## src/rtl/receptor_pacotes_if.sv

```systemverilog
// Sensor link between the packet source and the receiver stage.
// Carries the incoming packet with its parity bit and the retransmission
// request travelling back towards the source.
interface receptor_pacotes_if;
    logic        pacote_valido;
    logic [10:0] pacote;
    logic        paridade;
    logic        solicitar_reenvio;
    logic [2:0]  id_reenvio;

    // Packet source: drives packets, listens for retransmission requests.
    modport master (
        output pacote_valido,
        output pacote,
        output paridade,
        input  solicitar_reenvio,
        input  id_reenvio
    );

    // Receiver: consumes packets, issues retransmission requests.
    modport slave (
        input  pacote_valido,
        input  pacote,
        input  paridade,
        output solicitar_reenvio,
        output id_reenvio
    );
endinterface

```

## src/rtl/receptor_pacotes.sv

```systemverilog
// Receiver stage of the sensor link. Good packets land in E1..E8; a parity
// failure starts a retransmission request with timeout-driven re-requests and
// a bounded number of attempts. A frame is reported once all 8 sensors have
// been refreshed.
module receptor_pacotes #(
    parameter int TIMEOUT        = 16,
    parameter int MAX_TENTATIVAS = 3,
    parameter int CONT_W         = 5
) (
    input  logic                 clk,
    input  logic                 rst,
    receptor_pacotes_if.slave    link,
    output logic [7:0]           E1,
    output logic [7:0]           E2,
    output logic [7:0]           E3,
    output logic [7:0]           E4,
    output logic [7:0]           E5,
    output logic [7:0]           E6,
    output logic [7:0]           E7,
    output logic [7:0]           E8,
    output logic [7:0]           atualizados,
    output logic                 quadro_completo,
    output logic                 erro_reenvio,
    output logic [2:0]           id_erro
);

    // Wide enough to hold the attempt count up to MAX_TENTATIVAS inclusive.
    localparam int TENT_W = $clog2(MAX_TENTATIVAS + 1);

    typedef enum logic {
        OCIOSO,
        ESPERA_REENVIO
    } estado_t;

    estado_t             estado_reg;
    logic [CONT_W-1:0]   cont_reg;
    logic [TENT_W-1:0]   tent_reg;
    logic                solicitar_reg;
    logic [2:0]          id_reenvio_reg;
    logic                quadro_reg;
    logic                erro_reg;
    logic [2:0]          id_erro_reg;
    logic [7:0]          atualizados_reg;
    logic [7:0]          atualizados_next;
    logic [7:0]          e_out [8];

    logic                pacote_ok;
    logic                pacote_ruim;
    logic [2:0]          id_pac;
    logic [7:0]          dado_pac;
    logic                casa_id;
    logic                expirou;

    // Even parity over packet plus parity bit; only valid cycles count.
    assign pacote_ok   = link.pacote_valido && !(^{link.pacote, link.paridade});
    assign pacote_ruim = link.pacote_valido &&  (^{link.pacote, link.paridade});
    assign id_pac      = link.pacote[10:8];
    assign dado_pac    = link.pacote[7:0];
    assign casa_id     = (id_pac == id_reenvio_reg);
    // Counter is cleared on the request edge, so TIMEOUT-1 here means TIMEOUT
    // edges have elapsed since the last request.
    assign expirou     = (cont_reg == CONT_W'(TIMEOUT - 1));

    // Refresh mask including this cycle's write, before frame wrap-around.
    always_comb begin
        atualizados_next = atualizados_reg;
        if (pacote_ok) begin
            atualizados_next = atualizados_reg | (8'h01 << id_pac);
        end
    end

    // One data register per sensor; every good packet is stored regardless of
    // whether a retransmission is outstanding.
    for (genvar gi = 0; gi < 8; gi++) begin : g_sensor
        logic [7:0] e_reg;

        // Capture the data byte of good packets addressed to this sensor.
        always_ff @(posedge clk) begin
            if (rst) begin
                e_reg <= 8'h00;
            end else if (pacote_ok && (id_pac == 3'(gi))) begin
                e_reg <= dado_pac;
            end
        end

        assign e_out[gi] = e_reg;
    end

    // Retransmission FSM plus frame tracking, all outputs registered.
    always_ff @(posedge clk) begin
        if (rst) begin
            estado_reg      <= OCIOSO;
            cont_reg        <= '0;
            tent_reg        <= '0;
            solicitar_reg   <= 1'b0;
            id_reenvio_reg  <= 3'd0;
            quadro_reg      <= 1'b0;
            erro_reg        <= 1'b0;
            id_erro_reg     <= 3'd0;
            atualizados_reg <= 8'h00;
        end else begin
            solicitar_reg <= 1'b0;
            erro_reg      <= 1'b0;

            // A completed frame restarts the mask from empty.
            if (atualizados_next == 8'hFF) begin
                quadro_reg      <= 1'b1;
                atualizados_reg <= 8'h00;
            end else begin
                quadro_reg      <= 1'b0;
                atualizados_reg <= atualizados_next;
            end

            case (estado_reg)
                OCIOSO: begin
                    if (pacote_ruim) begin
                        solicitar_reg  <= 1'b1;
                        id_reenvio_reg <= id_pac;
                        tent_reg       <= TENT_W'(1);
                        cont_reg       <= '0;
                        estado_reg     <= ESPERA_REENVIO;
                    end
                end
                ESPERA_REENVIO: begin
                    // The awaited packet wins over a simultaneous timeout.
                    if (pacote_ok && casa_id) begin
                        estado_reg <= OCIOSO;
                        cont_reg   <= '0;
                        tent_reg   <= '0;
                    end else if (expirou || (pacote_ruim && casa_id)) begin
                        if (tent_reg < TENT_W'(MAX_TENTATIVAS)) begin
                            solicitar_reg <= 1'b1;
                            tent_reg      <= tent_reg + 1'b1;
                            cont_reg      <= '0;
                        end else begin
                            erro_reg    <= 1'b1;
                            id_erro_reg <= id_reenvio_reg;
                            estado_reg  <= OCIOSO;
                            cont_reg    <= '0;
                            tent_reg    <= '0;
                        end
                    end else begin
                        // Bad packets for other IDs are dropped silently.
                        cont_reg <= cont_reg + 1'b1;
                    end
                end
                default: estado_reg <= OCIOSO;
            endcase
        end
    end

    assign link.solicitar_reenvio = solicitar_reg;
    assign link.id_reenvio        = id_reenvio_reg;
    assign E1                     = e_out[0];
    assign E2                     = e_out[1];
    assign E3                     = e_out[2];
    assign E4                     = e_out[3];
    assign E5                     = e_out[4];
    assign E6                     = e_out[5];
    assign E7                     = e_out[6];
    assign E8                     = e_out[7];
    assign atualizados            = atualizados_reg;
    assign quadro_completo        = quadro_reg;
    assign erro_reenvio           = erro_reg;
    assign id_erro                = id_erro_reg;

endmodule

```

## src/flat_wrapper.sv

```systemverilog
// flat-port wrapper written by rule: the top's interface ports become plain ports
module receptor_pacotes_flat 
#(
    parameter int TIMEOUT        = 16,
    parameter int MAX_TENTATIVAS = 3,
    parameter int CONT_W         = 5
)
  (clk, rst, E1, E2, E3, E4, E5, E6, E7, E8, atualizados, quadro_completo, erro_reenvio, id_erro, link_pacote_valido, link_pacote, link_paridade, link_solicitar_reenvio, link_id_reenvio);
  receptor_pacotes_if link_i ();
  input  logic clk;
  input  logic rst;
  output logic [7:0] E1;
  output logic [7:0] E2;
  output logic [7:0] E3;
  output logic [7:0] E4;
  output logic [7:0] E5;
  output logic [7:0] E6;
  output logic [7:0] E7;
  output logic [7:0] E8;
  output logic [7:0] atualizados;
  output logic quadro_completo;
  output logic erro_reenvio;
  output logic [2:0] id_erro;
  input wire logic [$bits(link_i.pacote_valido)-1:0] link_pacote_valido;
  input wire logic [$bits(link_i.pacote)-1:0] link_pacote;
  input wire logic [$bits(link_i.paridade)-1:0] link_paridade;
  output wire logic [$bits(link_i.solicitar_reenvio)-1:0] link_solicitar_reenvio;
  output wire logic [$bits(link_i.id_reenvio)-1:0] link_id_reenvio;
  assign link_i.pacote_valido = link_pacote_valido;
  assign link_i.pacote = link_pacote;
  assign link_i.paridade = link_paridade;
  assign link_solicitar_reenvio = link_i.solicitar_reenvio;
  assign link_id_reenvio = link_i.id_reenvio;
  receptor_pacotes #(.TIMEOUT(TIMEOUT), .MAX_TENTATIVAS(MAX_TENTATIVAS), .CONT_W(CONT_W)) u_core (.clk(clk), .rst(rst), .link(link_i), .E1(E1), .E2(E2), .E3(E3), .E4(E4), .E5(E5), .E6(E6), .E7(E7), .E8(E8), .atualizados(atualizados), .quadro_completo(quadro_completo), .erro_reenvio(erro_reenvio), .id_erro(id_erro));
endmodule
```

## config.mk

```make
export PLATFORM = ihp-sg13g2
export DESIGN_NAME = receptor_pacotes_flat
export DESIGN_NICKNAME = d
export VERILOG_FILES = /design/src/rtl/receptor_pacotes_if.sv /design/src/rtl/receptor_pacotes.sv /design/src/flat_wrapper.sv
export SDC_FILE = /design/constraint.sdc
export NUM_CORES = 1
export LEC_CHECK = 0
export BUFFER_PORTS_ARGS = -buffer_cell sg13g2_buf_2
export CORE_UTILIZATION = 45
export CTS_CLUSTER_DIAMETER = 30
export CTS_CLUSTER_SIZE = 8
export DETAILED_ROUTE_END_ITERATION = 8
export PLACE_DENSITY = 0.65
export SYNTH_ARGS = -nofsm -noshare
export SYNTH_HDL_FRONTEND = slang
export SYNTH_SLANG_ARGS = --single-unit
```

## constraint.sdc

```tcl
create_clock -name clk -period 1.8 [get_ports clk]
set_input_delay 0 -clock clk [delete_from_list [all_inputs] [get_ports clk]]
set_output_delay 0 -clock clk [all_outputs]
set_load 0.01 [all_outputs]
```

Word level (Yosys, flattened, before mapping):

Cells that the tools add are included.

* bits in registers: 89
* input port bits: 15
* output and inout port bits: 81
* word-level logic and storage cells: 79

* add/sub/neg operators: 2
* order comparisons: 1
* eq/ne operators: 12
* shift operators: 1
* multiplexer cells: 20
* bitwise gates (word level): 5
* reductions and logical operators: 21

Operators with widths (number)
* 5-bit 2-to-1 mux: 3
* 3-bit == test (second input constant): 4
* 1-bit logical AND: 12
* 12-bit XOR reduction: 1
* 5-bit case mux with 2 select lines: 1
* 8-bit == test (second input constant): 1
* 1-bit 2-to-1 mux: 8
* 2-bit 2-to-1 mux: 4
* 8-bit 2-to-1 mux: 1
* 8-bit OR: 1
* 1-bit by 3-bit << shifter with 8-bit output (first input constant): 1
* 3-bit by 2-bit == test with 1-bit output (second input constant): 2
* 5-bit by 1-bit adder with 5-bit output (second input constant): 1
* 5-bit by 4-bit == test with 1-bit output (second input constant): 1
* 1-bit inverter: 4
* 1-bit case mux with 2 select lines: 2
* 2-bit case mux with 2 select lines: 1
* 2-bit AND reduction: 2
* 4-bit AND reduction: 1
* 4-bit OR reduction: 1
* 3-bit by 1-bit == test with 1-bit output (second input constant): 1
* 3-bit == test: 1
* 3-bit zero test: 1
* 3-bit != test (second input constant): 1
* other kinds (6): 6

Longest topological paths before layout:

Gate-level depths: netlist of the first run.

* word-level depth: 7
* depth in mapped cells: 11

Worst setup path after synthesis of the first run:

OpenSTA, ideal clock, no wires.

* path type: in2reg
* from: input port link_pacote[3]
* to: register u_core.quadro_reg, in the netlist u_core.quadro_completo
* setup time: 118 ps
* arrival time: 1231 ps
* path slack: 452 ps
* stages: 11
* cell sequence: buf_4 > xnor2_1 > xnor2_1 > xnor2_1 > buf_8 > mux2_1 > buf_8 > a22oi_1 > and4_1 > buf_8 > nor2b_2

* longest elaborated chain between the ends: 6

Ends and longest elaborated chain
* from (decl): line flat_wrapper.sv:25 `input wire logic [$bits(link_i.pacote)-1:0] link_pacote;`
* 12-bit XOR reduction: line receptor_pacotes.sv:55 `assign pacote_ok = link.pacote_valido && !(^{link.pacote, link.paridade});`
* 1-bit zero test: line receptor_pacotes.sv:55
* 1-bit logical AND: line receptor_pacotes.sv:55
* 8-bit 2-to-1 mux: line receptor_pacotes.sv:67 `if (pacote_ok) begin`
* 8-bit == test: line receptor_pacotes.sv:106 `if (atualizados_next == 8'hFF) begin`
* 1-bit 2-to-1 mux: line receptor_pacotes.sv:106
* to (signal assigned): line receptor_pacotes.sv:97 `quadro_reg <= 1'b0;`
* to (signal assigned): line receptor_pacotes.sv:107 `quadro_reg <= 1'b1;`
* to (signal assigned): line receptor_pacotes.sv:110 `quadro_reg <= 1'b0;`
* to (decl): line receptor_pacotes.sv:40 `logic quadro_reg;`

No other way between the ends.
A chain may end at the register's enable or synchronous reset.

Worst setup path in the final report of the first run:

* from: input port link_pacote[9]
* to: register u_core.atualizados_reg[7], in the netlist u_core.atualizados[7]

* longest elaborated chain between the ends: 6
* elaborated cells between the ends (all ways): 8
* those cells by class: eq/ne (1); shift (1); mux (1); bitwise (1); reduce/logical (4)

Ends and longest elaborated chain
* 12-bit XOR reduction: line receptor_pacotes.sv:55
* 1-bit zero test: line receptor_pacotes.sv:55
* 1-bit logical AND: line receptor_pacotes.sv:55
* 8-bit 2-to-1 mux (*): line receptor_pacotes.sv:67
* 8-bit == test: line receptor_pacotes.sv:106
* 2-bit OR reduction (no line)
* to (signal assigned): line receptor_pacotes.sv:111 `atualizados_reg <= atualizados_next;`
* to (decl): line receptor_pacotes.sv:43 `logic [7:0] atualizados_reg;`

Every way passes the cells marked *; elsewhere a longest branch is shown, timed or not.

==> metrics.cfg, run 1 <==
[pwr]
powerDensity_mw_per_mm2 = 461.6
total_power_w = 0.004572
power.leakage_nw = 555.9
vdd_drop_max_mv = 4.691

[synthesis]
synth_seq_cells = 89
synth_warnings = 1
yosys.area_share.simple = 0.1476
synth_top_area_frac = 0.5256
yosys.area.top_type = dfrbpq_1
muxShareOfSynthArea = 0.1739
avgSynthCellArea_sq_um = 20.74
syn_area_sq_mm = 0.008295
synth-xor-area-share = 0.02800
synth-compound-area-share = 0.03410
synth_comb_area_leader = multiplexers
syn_inst = 400
ys_top_cells_by_area = dfrbpq_1 (53%), mux2_1 (14%), nor2b_1 (8.2%), buf_8 (4.5%), mux2_2 (3.6%)
ys_types = 29
yosysSeqAreaShare = 0.5256

[finish]
fin_cells = 613
syn_to_final_growth_pct = 19.38
diodes = 0
nNetsFinal = 623
drive_gt1_frac = 0.2088

[clock_tree]
post-cts-setup-buffers = 0
numClockSinks = 89
root_buffer = buf_4
ctsLongestPathBuffers = 2
cts_max_level = 4
cts_tree = done
numCtsBuffers = 17
clk_latency_ns = 0.33
clkTransAtPathRegs_ns = 0.03

[critical_path]
worstSetupPathType = primary input to flop
endpoint_kind = flop
crit_path_max_fanout = 7
cp.arrival_ns = 1.82
cp-start-kind = primary input
crit_required_ns = 2.02

[grt]
grt_overflow_total = 0
grt_pass1_vias = 3454
grt_max_degree = 17
antenna_found_initial = 0
grt_pass1_wl_mm = 24.28
grt_util_all_layers = 0.07507

[detailed_routing]
antenna_left = 0
num_vias = 3183
first_pass_iters = 4
routed-wl-metal4_microns = 364
drt-metal2-wl_mm = 8.444
avgViaCountPerCell = 5.192
drt-initial-drc-count = 120
wl_per_cell_microns = 25.71
totalWireLength_mm = 15.76
dr_wl_metal3_mm = 6.952
drc_errors = 0

[hold_path]
hold_class = primary input to flop

[timing]
skew_ns = 0.002416
hold_slack_ns = 0.06967
relSlewSlack = 0.8914
min_period_ns = 1.601
period_share = 0.8896
rsz0062_at_grt = no
tightest_slew_ns = 0.2723
setup_viol_count_final = 0
fin_ws_ns = 0.1987
fin_setup_tns_ns = 0
hold_viol_final = 0
drv_fanout = 1
finalMaxSlewViolations = 0
max_clock_freq_ghz = 0.6245

[placed_design]
place_ws_ns = 0.1964
globalplace.congestion = 0.4785
dpl.hpwl_mm = 12.43
place_inst = 585
portBuffers = 95

[floorplan]
rows = 35
num_tap_cells = 0
dieArea_sq_mm = 0.02916
start_util = 0.4632
design.core.area_sq_mm = 0.01791
fp.dieW_microns = 170.8
io_pins = 96
die_y_microns = 170.8

[status]
violations = fanout limit
status = finished, violations left

[flow_run]
max_cap_viol_count = 0

[layout make-up]
class	instances	area (sq um)
multi-input combinational	260	3182
inverter	11	59.88
clock buffer	17	391.9
clock inverter	7	38.10
timing repair buffer	140	1225
fill	971	8005
tie	89	645.9
sequential	89	4360
[synthesized netlist by cell type (all sizes together)]
library cell	number
a21o	1
a21oi	20
a22oi	4
and2	6
and3	1
and4	1
buf	39
dfrbpq	89
inv	11
mux2	78
nand2	16
nand2b	5
nand3	2
nand3b	3
nand4	7
nor2	11
nor2b	76
nor3	6
o21ai	5
or2	1
or3	1
tiehi	1
xnor2	14
xor2	2
[layer usage]
metal,track usage,up-vias,share of wire
Metal2,0.1898,1404,0.54
Metal1,-,1730,-
Metal5,0,-,0
Metal3,0.1179,49,0.44
Metal4,0,0,0.023
[report_power, final]
group / internal (W) / switching, W
sequential: 0.00279 / 0.0000445
clock: 0.000682 / 0.000514
combinational: 0.000268 / 0.000272
total: 0.00374 / 0.000831
[critical path, stage by stage]
cell and delay [ns]:
dlygate4sd3_1 0.37, buf_2 0.10, xnor2_1 0.11, xnor2_1 0.12, xnor2_1 0.12, buf_1 0.21
mux2_1 0.24, a22oi_1 0.10, and4_1 0.26, buf_1 0.13, nor2_1 0.06
[kinds of logic (layout without fill, tap and decap cells)]
family / after synthesis / count (layout)
AO/OA/AOI/OAI: 30 / 30
XOR/XNOR: 16 / 16
buffers and inverters: 50 / 175
flip-flops: 89 / 89
multiplexers: 78 / 78
other: 1 / 89
AND/OR/NAND/NOR: 136 / 136
[through the flow]
| stage | instance area, sq um | util |
|---|---|---|
| finish | 9903 | 0.5530 |
| global route | 9903 | 0.5530 |
| CTS | 9903 | 0.5530 |
| detailed placement | 9408 | 0.5253 |
| global placement | 9408 | 0.5253 |
| floorplan | 8934 | - |
[timing repair]
| action | in CTS | in global routing |
|---|---|---|
| endpoints found under the setup margin | 0 | 0 |
| endpoints found under the hold margin | 11 | 0 |
| resized for setup | 0 | 0 |
| hold buffers | 4 | 0 |
[placed cells by master, fill, tap and decap left out, types with 2 or more instances in the layout]
cell type | netlist | final
mux2_1 | 63 | 63
and2_1 | 6 | 6
xnor2_1 | 14 | 14
dfrbpq_1 | 89 | 89
o21ai_1 | 5 | 5
nand3b_1 | 3 | 3
mux2_2 | 15 | 15
nor2_1 | 11 | 11
nand2b_1 | 5 | 5
nand2_1 | 16 | 16
tiehi | 1 | 89
nor2b_1 | 75 | 75
xor2_1 | 2 | 2
buf_2 | 0 | 95
buf_8 | 16 | 16
nand3_1 | 2 | 2
nor3_1 | 6 | 6
dlygate4sd3_1 | 0 | 4
inv_1 | 11 | 18
nand4_1 | 7 | 7
a21oi_1 | 20 | 20
a22oi_1 | 4 | 4
buf_1 | 12 | 41
[path summary, 6_finish.rpt]
path                        startpoint               endpoint  slack [ns]  cells after the start
max                     link_pacote[9]  u_core.atualizados[7]        0.20                     11
min                 link_pacote_valido     u_core.cont_reg[4]        0.07                      4
max reg2reg  u_core.link.id_reenvio[2]      u_core.id_erro[1]        0.51                      7
min reg2reg         u_core.cont_reg[4]     u_core.cont_reg[4]        0.28                      2
Note: power is estimated with default switching activity, not from simulation.
==> run 2, diff against run 1 <==
Settings changed: CORE_UTILIZATION 45 to 56, GPL_TIMING_DRIVEN from default to 0, PLACE_DENSITY 0.65 to 0.79, RECOVER_POWER from default to 50.
==> run 2 against run 1 <==
Net effect:
- the run still ends with fanout limit unresolved
- clock power about the same
- count of clock-buffer cells in the layout unchanged
- global-route usage is 1.8 points higher
- utilization is 18 points higher
- wire length increased by 4.4%
- largest cell class unchanged
==> metrics.cfg, run 2 (synthesized netlist as in run 1, its figures left out) <==
[clock_tree]
ctsLongestPathBuffers = 2
clkTransAtPathRegs_ns = 0.03
cts_max_level = 4
root_buffer = buf_4
post-cts-setup-buffers = 0
cts_tree = done
numClockSinks = 89
numCtsBuffers = 17
clk_latency_ns = 0.34

[detailed_routing]
routed-wl-metal4_microns = 392
antenna_left = 0
num_vias = 3353
drt-metal2-wl_mm = 9.241
drc_errors = 0
drt-initial-drc-count = 203
totalWireLength_mm = 16.46
wl_per_cell_microns = 25.84
avgViaCountPerCell = 5.264
first_pass_iters = 4
dr_wl_metal3_mm = 6.827

[pwr]
powerDensity_mw_per_mm2 = 447.0
total_power_w = 0.004662
vdd_drop_max_mv = 6.022
power.leakage_nw = 300.0

[hold_path]
hold_class = primary input to flop

[timing]
tightest_slew_ns = 0.2593
hold_viol_final = 0
fin_setup_tns_ns = 0
setup_viol_count_final = 0
max_clock_freq_ghz = 0.5961
drv_fanout = 1
relSlewSlack = 0.8966
skew_ns = 0.003326
min_period_ns = 1.678
period_share = 0.9320
finalMaxSlewViolations = 0
rsz0062_at_grt = no

[finish]
drive_gt1_frac = 0.1287
multi_input_area_sq_mm = 0.003182
fillers = 669
final_cell_mix = buf_1 (105), dfrbpq_1 (89), tiehi (89), nor2b_1 (75), mux2_1 (63)
nNetsFinal = 647
diodes = 0
syn_to_final_growth_pct = 25.72
final_common_cell = buf_1
regArea_sq_mm = 0.004360

[critical_path]
worstSetupPathType = primary input to flop
crit_path_cell_trace = buf_4 > buf_2 > xnor2_1 > xnor2_1 > xnor2_1 > buf_8 > buf_2 > mux2_1 > buf_4 > buf_2 > a22oi_1 > and4_1 > buf_8 > buf_2 > nor2b_2
endpoint_kind = flop
cp-start-kind = primary input
cp_common_cell = buf_2
cp_slowest_stage_delay_ns = 0.20
crit_path_max_fanout = 8
cpMaxStageDelayCell = and4_1
crit_required_ns = 2.02
cp.arrival_ns = 1.90

[floorplan]
io_pins = 96
rows = 31
design.core.area_sq_mm = 0.01423
start_util = 0.5829
die_y_microns = 156.7
dieArea_sq_mm = 0.02456
fp.dieW_microns = 156.7
num_tap_cells = 0

[grt]
grt_pass1_vias = 3501
grt_max_degree = 17
grt_pass1_wl_mm = 25.06
grt_overflow_total = 0
grt_util_all_layers = 0.09297
antenna_found_initial = 0

[status]
status = finished, violations left
violations = fanout limit

[placed_design]
portBuffers = 84
globalplace.congestion = 0.4925
dpl.hpwl_mm = 13.05

[flow_run]
max_cap_viol_count = 0

run 2: worst max-delay path: cells and delay by family:
kind / cells / cell delay [ns]
AOI/OAI and AO/OA: 1 / 0.12
xor gates and xnor gates: 3 / 0.39
buffers and inverters: 8 / 0.88
muxes: 1 / 0.19
and+or+nand+nor: 2 / 0.31
run 2: what timing repair did:
item                                    CTS  global route
hold endpoints to repair                 24             0
gates resized for setup                  16             8
pin swaps                                 3             5
hold buffers                             10             0
endpoints found under the setup margin    8             8
run 2: worst paths after layout:
path / from / end / slack [ns] / depth (start not counted)
worst min-delay path: link_pacote_valido / u_core.link.solicitar_reenvio / 0.03 / 5
worst max-delay path: link_pacote[6] / u_core.quadro_completo / 0.12 / 15
worst max register to register: u_core.link.id_reenvio[0] / u_core.id_erro[1] / 0.46 / 8
worst min register to register: u_core.cont_reg[4] / u_core.cont_reg[4] / 0.28 / 2
run 2: power breakdown:
part           internal, W  switching (W)
combinational     0.000346       0.000306
clock             0.000682       0.000505
sequential         0.00279      0.0000325
run 2: through the flow:
step	utilization	instance area, sq um	std cells	setup WS (ns)	hold WS, ns
final	0.7329	10430	637	0.1224	0.03359
after global routing	0.7329	10430	637	0.005267	0.02999
after CTS	0.7409	10540	637	0.02199	0.01681
after detailed placement	0.6972	9921	603	-0.5567	0.2037
after global placement	0.6814	9696	572	0.3176	0.2296
after floorplan	-	8934	488	0.4516	0.1673
run 2: area by class of cell:
| class | instances | area share |
|---|---|---|
| Buffer | 39 | 0.06576 |
| Clock inverter | 7 | 0.003653 |
| Multi-Input combinational cell | 260 | 0.3051 |
| Clock buffer | 17 | 0.03758 |
| Sequential cell | 89 | 0.4181 |
| Inverter | 11 | 0.005741 |
| Timing Repair Buffer | 125 | 0.1021 |
| Tie cell | 89 | 0.06193 |
run 2: routing by layer:
layer | part of all wire | track usage | vias up
Metal4 | 0.024 | 0 | 0
Metal3 | 0.41 | 0.1389 | 76
Metal1 | - | - | 1770
Metal2 | 0.56 | 0.2444 | 1507
Metal5 | 0 | 0 | -
==> run 3, diff against run 2 <==
Settings changed: CORE_UTILIZATION 56 to 37, PLACE_DENSITY 0.79 to 0.69.
==> run 3 against run 2 <==
Net effect:
- the run still ends with fanout limit unresolved
- worst hold slack lost 0.032 ns
- register-to-register slack lost 0.02 ns
- non-clock buffer count shrank 2
- clock skew grew 0.0023 ns
- utilization shrank 24 points
==> metrics.cfg, run 3 (synthesized netlist as in run 1, its figures left out) <==
[status]
status = finished, violations left
violations = fanout limit

[floorplan]
num_tap_cells = 0
start_util = 0.3769
rows = 39
fp.dieW_microns = 184.7
io_pins = 96
die_y_microns = 184.7
dieArea_sq_mm = 0.03413
design.core.area_sq_mm = 0.02201

[timing]
hold_viol_final = 0
min_period_ns = 1.688
tightest_slew_ns = 0.2795
drv_fanout = 1
fin_setup_tns_ns = 0
rsz0062_at_grt = no
hold_slack_ns = 0.001456
setup_viol_count_final = 0
skew_ns = 0.005614
finalMaxSlewViolations = 0
max_clock_freq_ghz = 0.5924
fin_ws_ns = 0.1118
relSlewSlack = 0.8885
period_share = 0.9379

[finish]
fillers = 1267
final_common_cell = buf_1
nNetsFinal = 645
syn_to_final_growth_pct = 29.83
diodes = 0
multi_input_area_sq_mm = 0.003182
final_cell_mix = buf_1 (105), dfrbpq_1 (89), tiehi (89), nor2b_1 (75), mux2_1 (63)
regArea_sq_mm = 0.004360
drive_gt1_frac = 0.1291

[pwr]
total_power_w = 0.005464
powerDensity_mw_per_mm2 = 507.4
power.leakage_nw = 773.6
vdd_drop_max_mv = 8.569

[hold_path]
worstHoldPathCells = 3
hold_class = primary input to flop
worst_hold_startpoint = link_pacote[1]
min_to = u_core.E4[1]

[critical_path]
cp_slowest_stage_delay_ns = 0.20
r2r_end = u_core.id_erro[2]
ff2ff_path_depth = 8
cp-start-kind = primary input
cp.arrival_ns = 1.86
cpMaxStageDelayCell = and4_1
crit_path_cell_trace = buf_16 > buf_4 > xor2_1 > xor2_1 > buf_8 > buf_2 > nand4_1 > mux2_1 > buf_8 > buf_2 > a22oi_1 > and4_1 > buf_8 > buf_2 > nor2b_2
reg2reg_slack_ns = 0.44
critPathTopFamily = buffers and inverters
worstSetupPathType = primary input to flop
reg2reg_from = u_core.link.id_reenvio[1]
crit_required_ns = 1.97
endpoint_kind = flop
cp.depth = 15
crit_path_max_fanout = 8
critical_path_buf_inv_count = 8

[detailed_routing]
totalWireLength_mm = 17.88
drt-initial-drc-count = 181
drc_errors = 0
wl_per_cell_microns = 28.15
antenna_left = 0
first_pass_iters = 4
avgViaCountPerCell = 5.272
num_vias = 3348

[placed_design]
place_ws_ns = -0.5870
dpl.hpwl_mm = 14.15
portBuffers = 84
globalplace.congestion = 0.4722

[clock_tree]
clkTransAtPathRegs_ns = 0.03
cts_max_level = 4
clk_latency_ns = 0.30
numCtsBuffers = 17
ctsLongestPathBuffers = 2
root_buffer = buf_8
cts_tree = done
numClockSinks = 89

[grt]
grt_max_degree = 17
grt_overflow_total = 0
grt_util_all_layers = 0.07232
antenna_found_initial = 0
grt_pass1_wl_mm = 26.78
grt_pass1_vias = 3564

[flow_run]
max_cap_viol_count = 0

[run 3: changes by cell type in the layout (fill, tap and decap cells not counted)]
cell           previous run  this run
buf_16                    2        18
buf_8                    32        17
buf_2                    17        14
buf_4                    15        17
dlygate4sd3_1            10         8
[run 3: layer usage]
layer   share of wire  global-route usage  up-vias  wire length [microns]
Metal4          0.028                   0        0                    492
Metal3           0.44              0.1096       61                   7804
Metal2           0.54              0.1880     1518                   9579
Metal5              0                   0        -                      0
Metal1              -                   -     1769                      -
[run 3: timing repair]
action,CTS,global route
setup endpoints to repair,9,3
resized for setup,19,8
pin swaps,1,5
hold endpoints to repair,20,0
setup buffers,0,0
hold buffers,8,0
[run 3: area by class of cell]
| class | count | share of cell area |
|---|---|---|
| Buffer | 39 | 0.06368 |
| Clock buffer | 17 | 0.06958 |
| Clock inverter | 7 | 0.003538 |
| Inverter | 11 | 0.005559 |
| Multi-Input combinational cell | 260 | 0.2955 |
| Sequential cell | 89 | 0.4048 |
| Tie cell | 89 | 0.05997 |
| Timing Repair Buffer | 123 | 0.09737 |
[run 3: how the worst max path moves through the flow]
| stage | start | end | slack (ns) |
|---|---|---|---|
| 6_report | link_pacote[5] | u_core.quadro_completo | 0.11 |
| 5_1_grt | link_pacote[5] | u_core.quadro_completo | 0.001 |
| 4_1_cts | link_pacote[3] | u_core.quadro_completo | 0.04 |
| 3_5_place_dp | link_pacote[3] | u_core.quadro_completo | -0.59 |
| 3_3_place_gp | link_pacote[3] | u_core.quadro_completo | 0.29 |
| 2_1_floorplan | link_pacote[3] | u_core.quadro_completo | 0.45 |
[run 3: worst register-to-register path: cells and delay by family, from the launching register on]
kind	cells	stage delay (ns)
AO/OA/AOI/OAI	1	0.23
XOR/XNOR	1	0.12
buffers and inverters	1	0.14
flip-flops	1	0.22
multiplexers	1	0.22
AND/OR/NAND/NOR	4	0.29
[run 3: metrics by stage]
stage / util / cell area, sq um / instances
after floorplan: - / 8934 / 488
after global placement: 0.4406 / 9696 / 572
after detailed placement: 0.4508 / 9921 / 603
after CTS: 0.4941 / 10870 / 635
after global routing: 0.4894 / 10770 / 635
final: 0.4894 / 10770 / 635
[run 3: power by group]
group	switching, W	internal (W)	total [W]
clock	0.000640	0.00134	0.00198
combinational	0.000305	0.000349	0.000654
sequential	0.0000326	0.00280	0.00283
total	0.000978	0.00449	0.00546
